File: src/rtl/dna_stream_tx_pkg.sv
// -----------------------------------------------------------------------------
// dna_pkg
// Shared definitions for the device-DNA stream transmitter:
//   - default DNA width and CRC-8 polynomial
//   - controller state encoding
//   - crc8_byte(): one CRC-8 update step for a full byte (MSB first,
//     init/no reflection/no final XOR are handled by the caller)
// -----------------------------------------------------------------------------
package dna_pkg;

    localparam int         DNA_LENGTH_DEF = 96;
    localparam logic [7:0] CRC8_POLY      = 8'h07;

    typedef enum logic [1:0] {
        ST_WAIT = 2'd0,
        ST_CRC  = 2'd1,
        ST_SEND = 2'd2,
        ST_DONE = 2'd3
    } state_e;

    // Fold one byte into the running CRC, unrolled over its 8 bits.
    function automatic logic [7:0] crc8_byte(input logic [7:0] crc,
                                             input logic [7:0] data,
                                             input logic [7:0] poly = CRC8_POLY);
        logic [7:0] c;
        c = crc ^ data;
        for (int b = 0; b < 8; b++) begin
            c = c[7] ? ((c << 1) ^ poly) : (c << 1);
        end
        return c;
    endfunction

endpackage

File: src/rtl/dna_stream_tx_if.sv
// -----------------------------------------------------------------------------
// dna_stream_tx_if
// Byte stream towards the slow-control readout FIFO.
//   tx_data  : stream byte                 (master -> slave)
//   tx_valid : tx_data valid               (master -> slave)
//   tx_last  : marks the trailing CRC byte (master -> slave)
//   tx_ready : downstream accept           (slave  -> master)
// A byte moves on every clock edge where tx_valid && tx_ready.
// -----------------------------------------------------------------------------
interface dna_stream_tx_if;

    logic [7:0] tx_data;
    logic       tx_valid;
    logic       tx_ready;
    logic       tx_last;

    modport master (
        output tx_data,
        output tx_valid,
        output tx_last,
        input  tx_ready
    );

    modport slave (
        input  tx_data,
        input  tx_valid,
        input  tx_last,
        output tx_ready
    );

endinterface

File: src/rtl/dna_stream_tx_byte_mux.sv
// -----------------------------------------------------------------------------
// dna_byte_mux
// Combinational byte selector for the DNA stream.
//   dna_i  : latched DNA vector, byte 0 is the most significant byte
//   crc_i  : CRC byte, selected when idx_i == NBYTES
//   idx_i  : byte index 0..NBYTES
//   byte_o : selected byte
// -----------------------------------------------------------------------------
module dna_byte_mux #(
    parameter int DNA_LENGTH = 96,
    parameter int NBYTES     = DNA_LENGTH / 8,
    parameter int IDX_W      = $clog2(NBYTES + 1)
) (
    input  logic [DNA_LENGTH-1:0] dna_i,
    input  logic [7:0]            crc_i,
    input  logic [IDX_W-1:0]      idx_i,
    output logic [7:0]            byte_o
);

    always_comb begin
        byte_o = crc_i;
        for (int i = 0; i < NBYTES; i++) begin
            if (idx_i == IDX_W'(i)) begin
                byte_o = dna_i[DNA_LENGTH-1-8*i -: 8];
            end
        end
    end

endmodule

File: src/rtl/dna_stream_tx.sv
// -----------------------------------------------------------------------------
// dna_stream_tx
// Waits for the device DNA to become final, latches it, computes a CRC-8 over
// its bytes and streams DNA bytes + CRC into the readout FIFO.
//   clock       : system clock
//   reset       : synchronous, active-high
//   dna         : DNA from the reader, all-zero until its read completes
//   rearm       : pulse, re-streams the latched value (honoured only in DONE)
//   tx          : byte stream (master side)
//   dna_latched : captured DNA
//   dna_valid   : latch and CRC complete
//   dna_zero    : latch was forced by the timeout with a zero value
//   crc         : CRC-8 over the latched bytes
//   busy        : high in WAIT, CRC and SEND; low while reset is held
// -----------------------------------------------------------------------------
module dna_stream_tx
    import dna_pkg::*;
#(
    parameter int         DNA_LENGTH = DNA_LENGTH_DEF,
    parameter int         TIMEOUT    = 256,
    parameter logic [7:0] CRC_POLY   = CRC8_POLY
) (
    input  logic                  clock,
    input  logic                  reset,
    input  logic [DNA_LENGTH-1:0] dna,
    input  logic                  rearm,
    dna_stream_tx_if.master       tx,
    output logic [DNA_LENGTH-1:0] dna_latched,
    output logic                  dna_valid,
    output logic                  dna_zero,
    output logic [7:0]            crc,
    output logic                  busy
);

    localparam int NBYTES = DNA_LENGTH / 8;
    localparam int IDX_W  = $clog2(NBYTES + 1);
    localparam int CNT_W  = $clog2(TIMEOUT);

    state_e                state_q, state_d;
    logic [DNA_LENGTH-1:0] smp_q;
    logic [CNT_W-1:0]      cnt_q, cnt_d;
    logic [IDX_W-1:0]      idx_q, idx_d;
    logic [7:0]            crc_acc_q, crc_acc_d;
    logic [7:0]            crc_q, crc_d;
    logic [DNA_LENGTH-1:0] latched_q, latched_d;
    logic                  valid_q, valid_d;
    logic                  zero_q, zero_d;

    logic [7:0]            mux_byte;
    logic [7:0]            crc_step;
    logic                  sending;

    // The same selector feeds the CRC walk (idx < NBYTES) and the stream.
    dna_byte_mux #(
        .DNA_LENGTH (DNA_LENGTH),
        .NBYTES     (NBYTES),
        .IDX_W      (IDX_W)
    ) u_mux (
        .dna_i  (latched_q),
        .crc_i  (crc_q),
        .idx_i  (idx_q),
        .byte_o (mux_byte)
    );

    assign crc_step = crc8_byte(crc_acc_q, mux_byte, CRC_POLY);

    always_comb begin
        state_d   = state_q;
        cnt_d     = cnt_q;
        idx_d     = idx_q;
        crc_acc_d = crc_acc_q;
        crc_d     = crc_q;
        latched_d = latched_q;
        valid_d   = valid_q;
        zero_d    = zero_q;

        unique case (state_q)
            ST_WAIT: begin
                // Saturating counter; a changing non-zero DNA does not clear it.
                if (cnt_q != '1) begin
                    cnt_d = cnt_q + 1'b1;
                end
                if ((dna != '0) && (dna == smp_q)) begin
                    latched_d = dna;
                    zero_d    = 1'b0;
                    idx_d     = '0;
                    crc_acc_d = 8'h00;
                    state_d   = ST_CRC;
                end else if (cnt_q == CNT_W'(TIMEOUT - 1)) begin
                    latched_d = '0;
                    zero_d    = 1'b1;
                    idx_d     = '0;
                    crc_acc_d = 8'h00;
                    state_d   = ST_CRC;
                end
            end
            ST_CRC: begin
                crc_acc_d = crc_step;
                if (idx_q == IDX_W'(NBYTES - 1)) begin
                    crc_d   = crc_step;
                    valid_d = 1'b1;
                    idx_d   = '0;
                    state_d = ST_SEND;
                end else begin
                    idx_d = idx_q + 1'b1;
                end
            end
            ST_SEND: begin
                // tx_valid is high for the whole of SEND, so ready alone
                // means a transfer on this edge.
                if (tx.tx_ready) begin
                    if (idx_q == IDX_W'(NBYTES)) begin
                        idx_d   = '0;
                        state_d = ST_DONE;
                    end else begin
                        idx_d = idx_q + 1'b1;
                    end
                end
            end
            ST_DONE: begin
                if (rearm) begin
                    idx_d   = '0;
                    state_d = ST_SEND;
                end
            end
            default: begin
                state_d = ST_WAIT;
            end
        endcase
    end

    always_ff @(posedge clock) begin
        if (reset) begin
            state_q   <= ST_WAIT;
            smp_q     <= '0;
            cnt_q     <= '0;
            idx_q     <= '0;
            crc_acc_q <= 8'h00;
            crc_q     <= 8'h00;
            latched_q <= '0;
            valid_q   <= 1'b0;
            zero_q    <= 1'b0;
        end else begin
            state_q   <= state_d;
            smp_q     <= dna;
            cnt_q     <= cnt_d;
            idx_q     <= idx_d;
            crc_acc_q <= crc_acc_d;
            crc_q     <= crc_d;
            latched_q <= latched_d;
            valid_q   <= valid_d;
            zero_q    <= zero_d;
        end
    end

    assign sending     = (state_q == ST_SEND);
    assign tx.tx_valid = sending;
    assign tx.tx_data  = sending ? mux_byte : 8'h00;
    assign tx.tx_last  = sending && (idx_q == IDX_W'(NBYTES));

    assign dna_latched = latched_q;
    assign dna_valid   = valid_q;
    assign dna_zero    = zero_q;
    assign crc         = crc_q;
    assign busy        = (state_q != ST_DONE) && !reset;

endmodule

File: src/flat_wrapper.sv
// flat-port wrapper written by rule: the top's interface ports become plain ports
module dna_stream_tx_flat import dna_pkg::*;
#(
    parameter int         DNA_LENGTH = DNA_LENGTH_DEF,
    parameter int         TIMEOUT    = 256,
    parameter logic [7:0] CRC_POLY   = CRC8_POLY
)
  (clock, reset, dna, rearm, dna_latched, dna_valid, dna_zero, crc, busy, tx_tx_data, tx_tx_valid, tx_tx_last, tx_tx_ready);
  dna_stream_tx_if tx_i ();
  input  logic clock;
  input  logic reset;
  input  logic [DNA_LENGTH-1:0] dna;
  input  logic rearm;
  output logic [DNA_LENGTH-1:0] dna_latched;
  output logic dna_valid;
  output logic dna_zero;
  output logic [7:0] crc;
  output logic busy;
  output wire logic [$bits(tx_i.tx_data)-1:0] tx_tx_data;
  output wire logic [$bits(tx_i.tx_valid)-1:0] tx_tx_valid;
  output wire logic [$bits(tx_i.tx_last)-1:0] tx_tx_last;
  input wire logic [$bits(tx_i.tx_ready)-1:0] tx_tx_ready;
  assign tx_tx_data = tx_i.tx_data;
  assign tx_tx_valid = tx_i.tx_valid;
  assign tx_tx_last = tx_i.tx_last;
  assign tx_i.tx_ready = tx_tx_ready;
  dna_stream_tx #(.DNA_LENGTH(DNA_LENGTH), .TIMEOUT(TIMEOUT), .CRC_POLY(CRC_POLY)) u_core (.clock(clock), .reset(reset), .dna(dna), .rearm(rearm), .tx(tx_i), .dna_latched(dna_latched), .dna_valid(dna_valid), .dna_zero(dna_zero), .crc(crc), .busy(busy));
endmodule
File: config.mk
export PLATFORM = ihp-sg13g2
export DESIGN_NAME = dna_stream_tx_flat
export DESIGN_NICKNAME = d
export VERILOG_FILES = /design/src/rtl/dna_stream_tx_pkg.sv /design/src/rtl/dna_stream_tx_if.sv /design/src/rtl/dna_stream_tx_byte_mux.sv /design/src/rtl/dna_stream_tx.sv /design/src/flat_wrapper.sv
export SDC_FILE = /design/constraint.sdc
export NUM_CORES = 1
export LEC_CHECK = 0
export BUFFER_PORTS_ARGS = -buffer_cell sg13g2_buf_2
export CAP_MARGIN = 40
export CORE_MARGIN = 20
export CORE_UTILIZATION = 57
export DETAILED_ROUTE_END_ITERATION = 16
export PLACE_DENSITY = 0.83
export SKIP_LAST_GASP = 1
export SYNTH_ARGS = -nofsm -noshare
export SYNTH_HDL_FRONTEND = slang
export SYNTH_HIERARCHICAL = 1
export SYNTH_SLANG_ARGS = --single-unit
export TNS_END_PERCENT = 20
File: constraint.sdc
create_clock -name clock -period 3.6 [get_ports clock]
set_input_delay 0.18 -clock clock [delete_from_list [all_inputs] [get_ports clock]]
set_output_delay 0.18 -clock clock [all_outputs]
set_load 0.02 [all_outputs]
### After elaboration in Yosys (flattened, before gate mapping)

Cells that the tools add are included.

* bits in latches: 0
* input port bits: 100
* bits in read-only memories: 0
* output and inout port bits: 117
* logic and storage cells: 101
* memories: 0
* flip-flop bits (word level): 224
* bits in writable memories: 0

* divide/modulo/power cells: 0
* multiply operators: 0
* shift-type cells: 0
* magnitude comparators: 0
* reductions and logical operators: 15
* multiplexer cells: 42
* add/subtract/negate cells: 2
* equality and inequality tests: 24
* bitwise logic cells: 9

Operators by type and width (number)
* $mux W96: 2
* $mux W8: 15
* $eq A96 B96 Y1: 1
* $reduce_bool A96 Y1: 1
* $mux W3: 8
* $mux W4: 6
* $not A3 Y3: 8
* $eq A4 B4 Y1 const B: 5
* $eq A4 B3 Y1 const B: 4
* $pmux W4 S4: 1
* $pmux W8 S2: 1
* $mux W2: 6
* $add A8 B1 Y8 const B: 1
* $eq A4 B2 Y1 const B: 2
* $eq A8 B8 Y1 const B: 1
* $ne A2 B2 Y1 const B: 4
* $ne A8 B8 Y1 const B: 1
* $pmux W2 S4: 1
* $reduce_and A2 Y1: 4
* $xor A8 B8 Y8: 1
* $reduce_and A5 Y1: 1
* $add A4 B1 Y4 const B: 1
* $eq A2 B2 Y1 const B: 2
* $eq A4 B1 Y1 const B: 1
* other kinds (10): 14

### Logic depth before layout (Yosys ltp)

Gate-level depths: netlist of run 1.

* depth after elaboration: 31
* mapped depth: 14
* gate-level depth less buffers: 12

### Cells and area by module

Netlist of run 1, hierarchy kept.

Modules (own cells, without submodules)
* dna_stream_tx: cells an instance 975, seq. area each 10973.5 um^2, instances 1, area an instance 18641.1 um^2
* dna_byte_mux: cells an instance 217, seq. area each 0.0 um^2, instances 1, area an instance 2332.5 um^2

### Least setup slack after synthesis of run 1

OpenSTA, ideal clock, no wires.

* path kind: reg-to-reg
* start point: register u_core.idx_q[3]
* end point: register u_core.crc_acc_q[2]
* data required time: 3.474 ns
* setup slack: 1.713 ns
* data arrival time: 1.761 ns
* buffers on the path: 2
* period minus slack after synthesis: 1.887 ns
* stages on the path, launching flop included: 15
* library setup time: 0.126 ns
* cell sequence: dfrbpq_1 buf_8 nor2b_2 buf_8 a22oi_1 o21ai_1 a221oi_1 a21o_1 xor2_1 xnor2_1 xor2_1 xor2_1 nor3_1 a21oi_1 o21ai_1

* elaborated cells on any way between the ends: 35
* classes of those cells: 11 x eq/ne; 18 x mux; 5 x bitwise; 1 x reduce/logical

RTL lines
* from (decl): line dna_stream_tx.sv:42 `logic [IDX_W-1:0] idx_q, idx_d;`
* from (signal assigned): line dna_stream_tx.sv:147 `idx_q <= idx_d;`
* $logic_not A4 Y1: line dna_stream_tx_byte_mux.sv:23 `if (idx_i == IDX_W'(i)) begin`
* $mux W8 (11 in series): line dna_stream_tx_byte_mux.sv:23
* $mux W8 *: line dna_stream_tx_byte_mux.sv:23
* net u_core.mux_byte[6]: line dna_stream_tx.sv:49 `logic [7:0] mux_byte;`
* $xor A8 B8 Y8 *: line dna_stream_tx_pkg.sv:26 `c = crc ^ data;`
* $mux W3 * (2 in series): line dna_stream_tx_pkg.sv:28 `c = c[7] ? ((c << 1) ^ poly) : (c << 1);`
* $pmux W8 S2 *: line dna_stream_tx.sv:77 `unique case (state_q)`
* to (signal assigned): line dna_stream_tx.sv:148 `crc_acc_q <= crc_acc_d;`
* to (decl): line dna_stream_tx.sv:43 `logic [7:0] crc_acc_q, crc_acc_d;`

Mark *: on every way through the listed nets, which the timed path passes. The rest lies on a longest branch.
A chain may end at the register's enable or synchronous reset.

### Worst setup path in the final report of run 1

* start point: register u_core.idx_q[0]
* end point: register u_core.crc_q[3] (netlist: u_core/crc[3])

* elaborated cells on any way between the ends: 33
* classes of those cells: 11 x eq/ne; 16 x mux; 4 x bitwise; 2 x reduce/logical

RTL lines
* $logic_not A4 Y1: line dna_stream_tx_byte_mux.sv:23
* $mux W8 (11 in series): line dna_stream_tx_byte_mux.sv:23
* $mux W8 *: line dna_stream_tx_byte_mux.sv:23
* net u_core.mux_byte[2]: line dna_stream_tx.sv:49
* $xor A8 B8 Y8 *: line dna_stream_tx_pkg.sv:26
* $mux W3 *: line dna_stream_tx_pkg.sv:28
* $not A3 Y3 (no source line)
* $mux W3 *: line dna_stream_tx_pkg.sv:28
* to (signal assigned): line dna_stream_tx.sv:149 `crc_q <= crc_d;`
* to (decl): line dna_stream_tx.sv:44 `logic [7:0] crc_q, crc_d;`

Marks and branches as above.

==> results of run 1 <==
==> cell usage after synthesis (all sizes together) (3+ instances only) <==
master	count
xnor2	15
nand4	15
a221oi	9
o21ai	57
nor3	19
and4	3
nand2b	101
a21oi	37
a21o	10
and2	36
nor2	41
nand3	86
mux2	33
inv	19
a22oi	21
nor2b	106
xor2	109
nand2	112
nand3b	7
or2	4
buf	69
nor4	57
dfrbpq	224
==> worst reg2reg max path, stage delays in order, from the launching register on <==
cell and delay [ps]:
sg13g2_dfrbpq_1 240, sg13g2_buf_1 200, sg13g2_buf_1 240, sg13g2_buf_1 260, sg13g2_mux2_1 200, sg13g2_nor2b_1 50, sg13g2_a221oi_1 150, sg13g2_nor4_2 70
sg13g2_o21ai_1 240, sg13g2_xnor2_1 200, sg13g2_xor2_1 190, sg13g2_xnor2_1 100, sg13g2_nor2_1 90, sg13g2_nand3_1 100, sg13g2_a21oi_1 80
==> flip-flops by register name, indices dropped and copies added, names as in the netlist <==
name                count
u_core/crc              8
u_core/dna_zero         1
u_core/idx_q            4
u_core/crc_acc_q        8
u_core/cnt_q            8
u_core/state_q          2
u_core/smp_q           96
u_core/dna_valid        1
u_core/dna_latched     96
==> worst max-delay path by stage <==
| stage | end | cells after the start |
|---|---|---|
| floorplan | u_core/crc_acc_q[2] | 14 |
| global placement | u_core/crc[3] | 14 |
| detailed placement | u_core/crc[3] | 14 |
| CTS | u_core/crc[3] | 14 |
| global route | u_core/crc[3] | 14 |
| finish | u_core/crc[3] | 14 |
==> power breakdown <==
group / switching, uW / internal (uW)
clock: 701 / 1230
combinational: 229 / 137
sequential: 27.9 / 3450
==> per-layer routing <==
| metal | track usage [%] | up-vias | routed length, um |
|---|---|---|---|
| Metal2 | 32.0 | 4773 | 26300 |
| Metal1 | - | 5003 | - |
| Metal4 | 0.429 | 6 | 3610 |
| Metal5 | 0 | - | 62 |
| Metal3 | 21.6 | 520 | 25600 |
==> layout make-up <==
cell class                      count  area [um^2]
Multi-Input combinational cell    879         9070
Timing Repair Buffer              312         2660
Tie cell                          224         1630
Fill cell                        1669        10400
Sequential cell                   224        11000
Inverter                           19          109
Clock buffer                       33         1390
==> through the flow <==
| stage | instance area (um^2) | power (uW) | worst slack, ps |
|---|---|---|---|
| global placement | 24400 | 3850 | 1110 |
| finish | 25800 | 5770 | 1060 |
| detailed placement | 24400 | 3850 | 1090 |
| global route | 25800 | 5890 | 820 |
| floorplan | 22600 | 3710 | 1710 |
| CTS | 25800 | 5760 | 1070 |
==> cells in the final DEF, fill, tap and decap left out, types with 18 or more instances in the layout <==
master             n
sg13g2_buf_2     216
sg13g2_nor3_1     18
sg13g2_buf_16     28
sg13g2_and2_1     36
sg13g2_nand2_1   110
sg13g2_nor2_1     39
sg13g2_tiehi     224
sg13g2_nand2b_1   99
sg13g2_xor2_1    109
sg13g2_nor2b_1   105
sg13g2_buf_1      96
sg13g2_a21oi_1    34
sg13g2_nand3_1    86
sg13g2_a22oi_1    21
sg13g2_nor4_1     53
sg13g2_o21ai_1    57
sg13g2_mux2_1     33
sg13g2_dfrbpq_1  224
==> logic make-up after synthesis <==
kind of cell,synth area share (%)
AND/OR/NAND/NOR,25.3
flip-flops,52.3
AO/OA/AOI/OAI,6.46
XOR/XNOR,8.58
buffers and inverters,4.41
multiplexers,2.85
other,0.0346
==> impl_results.md, run 1 <==
- Run status: completed
- Share of the yosys chip area belonging to registers: a little over half
- First-pass GRT wire length: ~79 mm
- Vias per cell: slightly above 6
- Type of origin of the critical path: register
- Max FO, Critical Path: 8
- I/O pin count: approximately 220
- Weighted congestion at the end of routability-driven global placement: 0.563
- Drt first-iter violations: around 800
- Starting Density: between 50 and 60%
- Category of the critical setup timing path: reg2reg
- Number of tap cells added at floorplan: 0
- Worst Clk Skew: ~12 ps
- Start of the worst register-to-register path: u_core/idx_q[0]
- Vertical die dimension: 232 um
- Worst R2R Path Depth: 14
- Hold-fix buffers, CTS: 0
- Worst setup path startpoint: u_core/idx_q[0]
- Detailed Routing Iterations Pass 1: 5
- VDD IR max: approximately 0.005 V
- Capture point of the worst reg-to-reg path: u_core/crc[3]
- Pins over their fanout limit: 0
- Total number of clock tree sinks: 224
- GRT Total Usage: 13.2%
- # resized after CTS: 0
- Via Count: between 10000 and 15000
- Area fraction of the dominant cell type after synthesis: roughly 52%
- Post-synthesis cell type count: 37
- Total overflow reported by the global router: 0
- Total of buffers placed on input and output ports: between 200 and 250
- Instance count of the mapped netlist: about 1200
- Number of global-route vias before repair: 10000
- Num CTS Buffers: 33
- Largest stage delay on the critical path: ~260 ps
- Floorplan core area: 36200 um^2
- Setup repair after global routing missed its margin: false
- Period Utilization, post-route: a little over two thirds
- Hold path endpoint: u_core/smp_q[82]
- Total detailed-routing wirelength: around 56 mm
- Antenna violations before repair: 0
- Total power per unit cell area: around 220 nW/um^2
- Beginning of the worst hold path: dna[82]
- Non-Filler Instances: 1691
- Critical path data required time: ~3800 ps
- Synthesized flop and latch total: between 200 and 250
- DRC viols: 0
- Least-Margin Pin Slew: approximately 420 ps
- Kind of capture point of the worst setup path: register
- Slowest cell on crit path: sg13g2_buf_1
- Clock tree from TritonCTS: built
- Reg-to-reg setup timing slack: ~1100 ps
- Ratio of cells with drive above 1 in the final layout: approximately 16%
- Cell accounting for the most synthesized area: sg13g2_dfrbpq_1
- Die width: 232 um
- Crit path top cell by count: sg13g2_buf_1
- Max-slew violation count: 0
- Max capacitance violation total: 0
- Fmax: 393 MHz
- Root buffer cell: sg13g2_buf_8
- Final critical delay including setup and external delays: 2540 ps
- Post-layout net count: 1793
- Detailed-route wire length per cell: 32.8 um
- HPWL after detailed placement: approximately 47 mm
- Number of nets still failing antenna checks after routing: 0
- Hold Crit Depth: 2
- Commonest register cell after synthesis: sg13g2_dfrbpq_1
- Static leakage power: 0.807 uW
- Data arrival time at the worst-slack endpoint: roughly 2700 ps
- Fin util: 71.3%
- Number of placement rows: 50
- Series of cell instances along the critical path: buf_1 > buf_1 > buf_1 > mux2_1 > nor2b_1 > a221oi_1 > nor4_2 > o21ai_1 > xnor2_1 > xor2_1 > xnor2_1 > nor2_1 > nand3_1 > a21oi_1
- Normalized max-slew margin: 83.1%
- Final-report setup violation count: 0
- Final sum of negative setup slack: 0 ps
- Mean cell area of the mapped netlist: approximately 18 um^2
- Clock slew at reported path FFs: around 30 ps
- Placed Cells: ~1700
- Level count of the clock H-tree: 2
- Worst-Skew Late Latency: between 300 and 400 ps
- Min-delay worst type: in2reg
- Synth-to-Final Area Change: 23.1%
- Final number of hold-violating endpoints: 0
- Buffers & Inverters on Critical Path: 3
- Worst Hold Margin: around 63 ps
- Die outline area: approximately 54000 um^2
- Ant. Diodes: 0
- Largest cells by area after synthesis: sg13g2_dfrbpq_1 (52%), sg13g2_xor2_1 (7.5%), sg13g2_nor2b_1 (4.5%), sg13g2_nand2b_1 (4.3%), sg13g2_nand2_1 (3.8%)
- Pin count of the biggest net entering global routing: 9
- Number of buffers between clock root and the deepest sink: 3
- Count of buffers added by post-CTS timing repair for setup: 0
- Cell area after synthesis: between 20000 and 25000 um^2
- Category of cells accounting for the largest share of critical-path delay: buffers and inverters
- Count of yosys warnings during synthesis: 5
Power figures use the tool's default switching activity.
==> inputs of run 2 (changes only) <==
--- a/config.mk
+++ b/config.mk
@@ -5,12 +5,13 @@
 export SDC_FILE = /design/constraint.sdc
 export NUM_CORES = 1
 export LEC_CHECK = 0
+export ABC_AREA = 1
 export BUFFER_PORTS_ARGS = -buffer_cell sg13g2_buf_2
 export CAP_MARGIN = 40
 export CORE_MARGIN = 20
-export CORE_UTILIZATION = 57
+export CORE_UTILIZATION = 52
 export DETAILED_ROUTE_END_ITERATION = 16
-export PLACE_DENSITY = 0.83
+export PLACE_DENSITY = 0.79
 export SKIP_LAST_GASP = 1
 export SYNTH_ARGS = -nofsm -noshare
 export SYNTH_HDL_FRONTEND = slang
==> constraint.sdc (replaced) <==
create_clock -name clock -period 2.25 [get_ports clock]
set_input_delay 0.1125 -clock clock [delete_from_list [all_inputs] [get_ports clock]]
set_output_delay 0.1125 -clock clock [all_outputs]
set_load 0.02 [all_outputs]
==> run 2 against run 1 <==
  * The flow now finishes with violations (negative setup slack)
  * Clock-buffer cell count unchanged
  * Critical path type unchanged
  * Worst setup slack got worse by 1100 ps
  * Critical path depth increased by 8
  * Routed wire length increased by 12%
==> impl_results.md, run 2 <==
- Commonest register cell after synthesis: sg13g2_dfrbpq_1
- Type of origin of the critical path: register
- Floorplan core area: between 40000 and 50000 um^2
- Endpoint of the most critical setup path: u_core/crc_acc_q[2]
- Crit path top cell by count: sg13g2_nand2_2
- Area fraction of the dominant cell type after synthesis: 48.1%
- Drt first-iter violations: approximately 1100
- Total number of clock tree sinks: between 200 and 250
- Most frequent cells after synthesis: sg13g2_nand2_1 (303), sg13g2_dfrbpq_1 (224), sg13g2_nor2_1 (145)
- Num CTS Buffers: 33
- Vias per cell: 5.68
- Worst R2R Path Depth: 22
- Capture point of the worst reg-to-reg path: u_core/crc_acc_q[2]
- Number of buffers between clock root and the deepest sink: 3
- Number of nets still failing antenna checks after routing: 0
- Fraction of synthesized cell area in xor and xnor cells: around 6.7%
- Antenna violations before repair: 0
- Kind of capture point of the worst setup path: register
- Violations in the final reports: negative setup slack
- Level count of the clock H-tree: 2
- Data arrival time at the worst-slack endpoint: between 2000 and 3000 ps
- Period Utilization, post-route: 103%
- Largest family of logic cells by synthesized area: simple AND/OR/NAND/NOR gates
- Reg-to-reg setup timing slack: -70 ps
- Most frequent standard cell in the layout excluding fill and tap cells: sg13g2_nand2_1
- Final-report setup violation count: 3
- Total detailed-routing wirelength: approximately 62 mm
- Worst setup path startpoint: u_core/idx_q[2]
- Instance count of the mapped netlist: 1450
- I/O pin count: around 220
- Critical path data required time: roughly 2400 ps
- Category of the critical setup timing path: reg2reg
- Total of buffers placed on input and output ports: ~220
- Total overflow reported by the global router: 0
- Share of the yosys chip area belonging to registers: 48.1%
- Final number of hold-violating endpoints: 0
- GRT Total Usage: 12.9%
- Fmax: 431 MHz
- Number of placement rows: 54
- Pin count of the biggest net entering global routing: 9
- Normalized max-slew margin: 86.2%
- Series of cell instances along the critical path: nor2_2 > inv_4 > nor2_2 > buf_1 > a21oi_2 > nand2_1 > nand2_2 > nand2_2 > nand2_2 > a21oi_2 > o21ai_1 > nand2_1 > nand2_1 > nand2_2 > nand2_2 > xnor2_1 > xnor2_1 > xor2_1 > xor2_1 > xor2_1 > nand2_2 > a21oi_2
- Max capacitance violation total: 0
- Number of global-route vias before repair: ~11000
- Largest cells by area after synthesis: sg13g2_dfrbpq_1 (48%), sg13g2_nand2_1 (9.6%), sg13g2_xnor2_1 (6.2%), sg13g2_nand3b_1 (5.3%), sg13g2_nand2_2 (4.9%)
- Via Count: between 10000 and 15000
- Setup repair after global routing missed its margin: true
- Post-route worst setup slack: -69.5 ps
- Cell area after synthesis: approximately 23000 um^2
- VDD IR max: between 0.009 and 0.01 V
- Total power per unit cell area: around 350 nW/um^2
- Die width: between 200 and 250 um
- Worst-Skew Late Latency: 310 ps
- Count of yosys warnings during synthesis: 5
- Max-slew violation count: 0
- Final sum of negative setup slack: -166 ps
- Least-Margin Pin Slew: around 350 ps
- Detailed Routing Iterations Pass 1: 5
- Start of the worst register-to-register path: u_core/idx_q[2]
- Weighted congestion at the end of routability-driven global placement: 0.580
- Die outline area: between 60000 and 70000 um^2
- Min-delay worst type: in2reg
- Count leader, synth: sg13g2_nand2_1
- HPWL after detailed placement: 51.5 mm
- Starting Density: between 50% and 60%
- Number of tap cells added at floorplan: 0
- DRC viols: 0
- Max FO, Critical Path: 4
- Vertical die dimension: between 200 and 250 um
- Slowest cell on crit path: sg13g2_dfrbpq_2
- Buffers & Inverters on Critical Path: 2
- Cell accounting for the most synthesized area: sg13g2_dfrbpq_1
- Highest-count cells in the layout ignoring fill and taps: sg13g2_nand2_1 (276), sg13g2_buf_2 (228), sg13g2_tiehi (224), sg13g2_dfrbpq_1 (220), sg13g2_nor2_1 (142)
- Clock tree from TritonCTS: built
- Post-synthesis share of cell area spent on and, or, nand and nor gates: 32.9%
- Ant. Diodes: 0
- Cell depth of the worst setup path: 22
- Static leakage power: approximately 1.0 uW
- Clock slew at reported path FFs: 30 ps
- Synthesized-area fraction occupied by ao, oa, aoi and oai cells: between 5 and 6%
- Ratio of cells with drive above 1 in the final layout: approximately 23%
- Largest stage delay on the critical path: between 150 and 200 ps
- First-pass GRT wire length: about 88 mm
- Pins over their fanout limit: 0
- Mean cell area of the mapped netlist: between 15 and 20 um^2
- Category of cells accounting for the largest share of critical-path delay: XOR/XNOR gates
- Worst Hold Margin: approximately 18 ps
- Post-synthesis cell type count: 30
- Synthesized flop and latch total: about 220
- Synth-to-Final Area Change: 26.6%
- Detailed-route wire length per cell: 30.4 um
- Worst Clk Skew: 12.9 ps
- Root buffer cell: sg13g2_buf_8
- Mux cell area share after synthesis: 0%
- Final critical delay including setup and external delays: roughly 2300 ps
- Post-layout net count: around 2200
- Run status: complete, but fails checks
==> run 2: changes by cell type after synthesis, moves of 54 or more <==
cell / delta
sg13g2_xnor2_1: +82
sg13g2_nand3b_1: +89
sg13g2_nand2_2: +101
sg13g2_inv_1: +60
sg13g2_xor2_1: -100
sg13g2_nand3_1: -64
sg13g2_nand2b_1: -86
sg13g2_nor2_1: +106
sg13g2_nand2_1: +193
sg13g2_a21oi_1: +54
==> run 2: logic make-up (layout without fill, tap and decap cells) <==
group,count (synthesis),in the layout
XOR/XNOR,106,106
other,1,224
AO/OA/AOI/OAI,122,122
AND/OR/NAND/NOR,845,845
flip-flops,224,224
buffers and inverters,152,531
==> run 2: repair_timing <==
action	in CTS	in global routing
hold buffers	56	0
hold endpoints to repair	56	0
setup buffers	1	18
pin swaps	1	28
gates resized for setup	2	51
endpoints found under the setup margin	6	21
==> run 2: per-layer routing <==
layer	global-route usage, %	wire length (um)	up-vias	share of wire (%)
Metal1	-	-	5755	-
Metal2	31.3	30100	5318	48
Metal3	20.6	27800	569	45
Metal4	0.698	4210	23	6.8
Metal5	0.0670	255	-	0.41
==> run 2: layout make-up <==
| class | instances | area (um^2) |
|---|---|---|
| Sequential cell | 224 | 11000 |
| Fill cell | 2059 | 13700 |
| Clock buffer | 33 | 1390 |
| Inverter | 92 | 544 |
| Tie cell | 224 | 1630 |
| Timing Repair Buffer | 406 | 3990 |
| Multi-Input combinational cell | 1073 | 10300 |
==> run 2: worst min-delay path by stage <==
stage | from | endpoint | slack (ps) | depth (start not counted)
after global placement | u_core/cnt_q[6] | u_core/cnt_q[6] | 280 | 2
final | dna[33] | u_core/smp_q[33] | 20 | 2
after CTS | dna[51] | u_core/smp_q[51] | 0.2 | 2
after detailed placement | u_core/cnt_q[6] | u_core/cnt_q[6] | 290 | 2
after floorplan | dna[20] | u_core/smp_q[20] | 200 | 2
after global routing | dna[51] | u_core/smp_q[51] | 2 | 2
==> run 2: stage by stage <==
step / cell area (um^2) / std cells / setup slack [ps] / utilization (%) / total power, uW
3_5_place_dp: 26200 / 1944 / -98.3 / 61.5 / 6880
2_1_floorplan: 24400 / 1673 / 23.0 / - / 6490
6_report: 28900 / 2052 / -69.5 / 67.7 / 10200
5_1_grt: 28900 / 2052 / -200 / 67.7 / 10500
4_1_cts: 28500 / 2034 / -17.0 / 67.0 / 10000
3_3_place_gp: 26200 / 1944 / 14.9 / 61.5 / 6850
==> run 2: worst register-to-register path: cells and delay by family, from the launching register on <==
| family | cells | stage delay (ps) |
|---|---|---|
| xor+xnor | 5 | 800 |
| simple gates | 11 | 760 |
| compound gates | 4 | 280 |
| flops | 1 | 190 |
| buf+inv | 2 | 180 |
==> run 2: power by group <==
group | total (uW) | internal [uW] | switching (uW)
registers | 5590 | 5540 | 50.0
logic | 1470 | 612 | 854
clock network | 3110 | 1960 | 1150
total | 10200 | 8110 | 2050
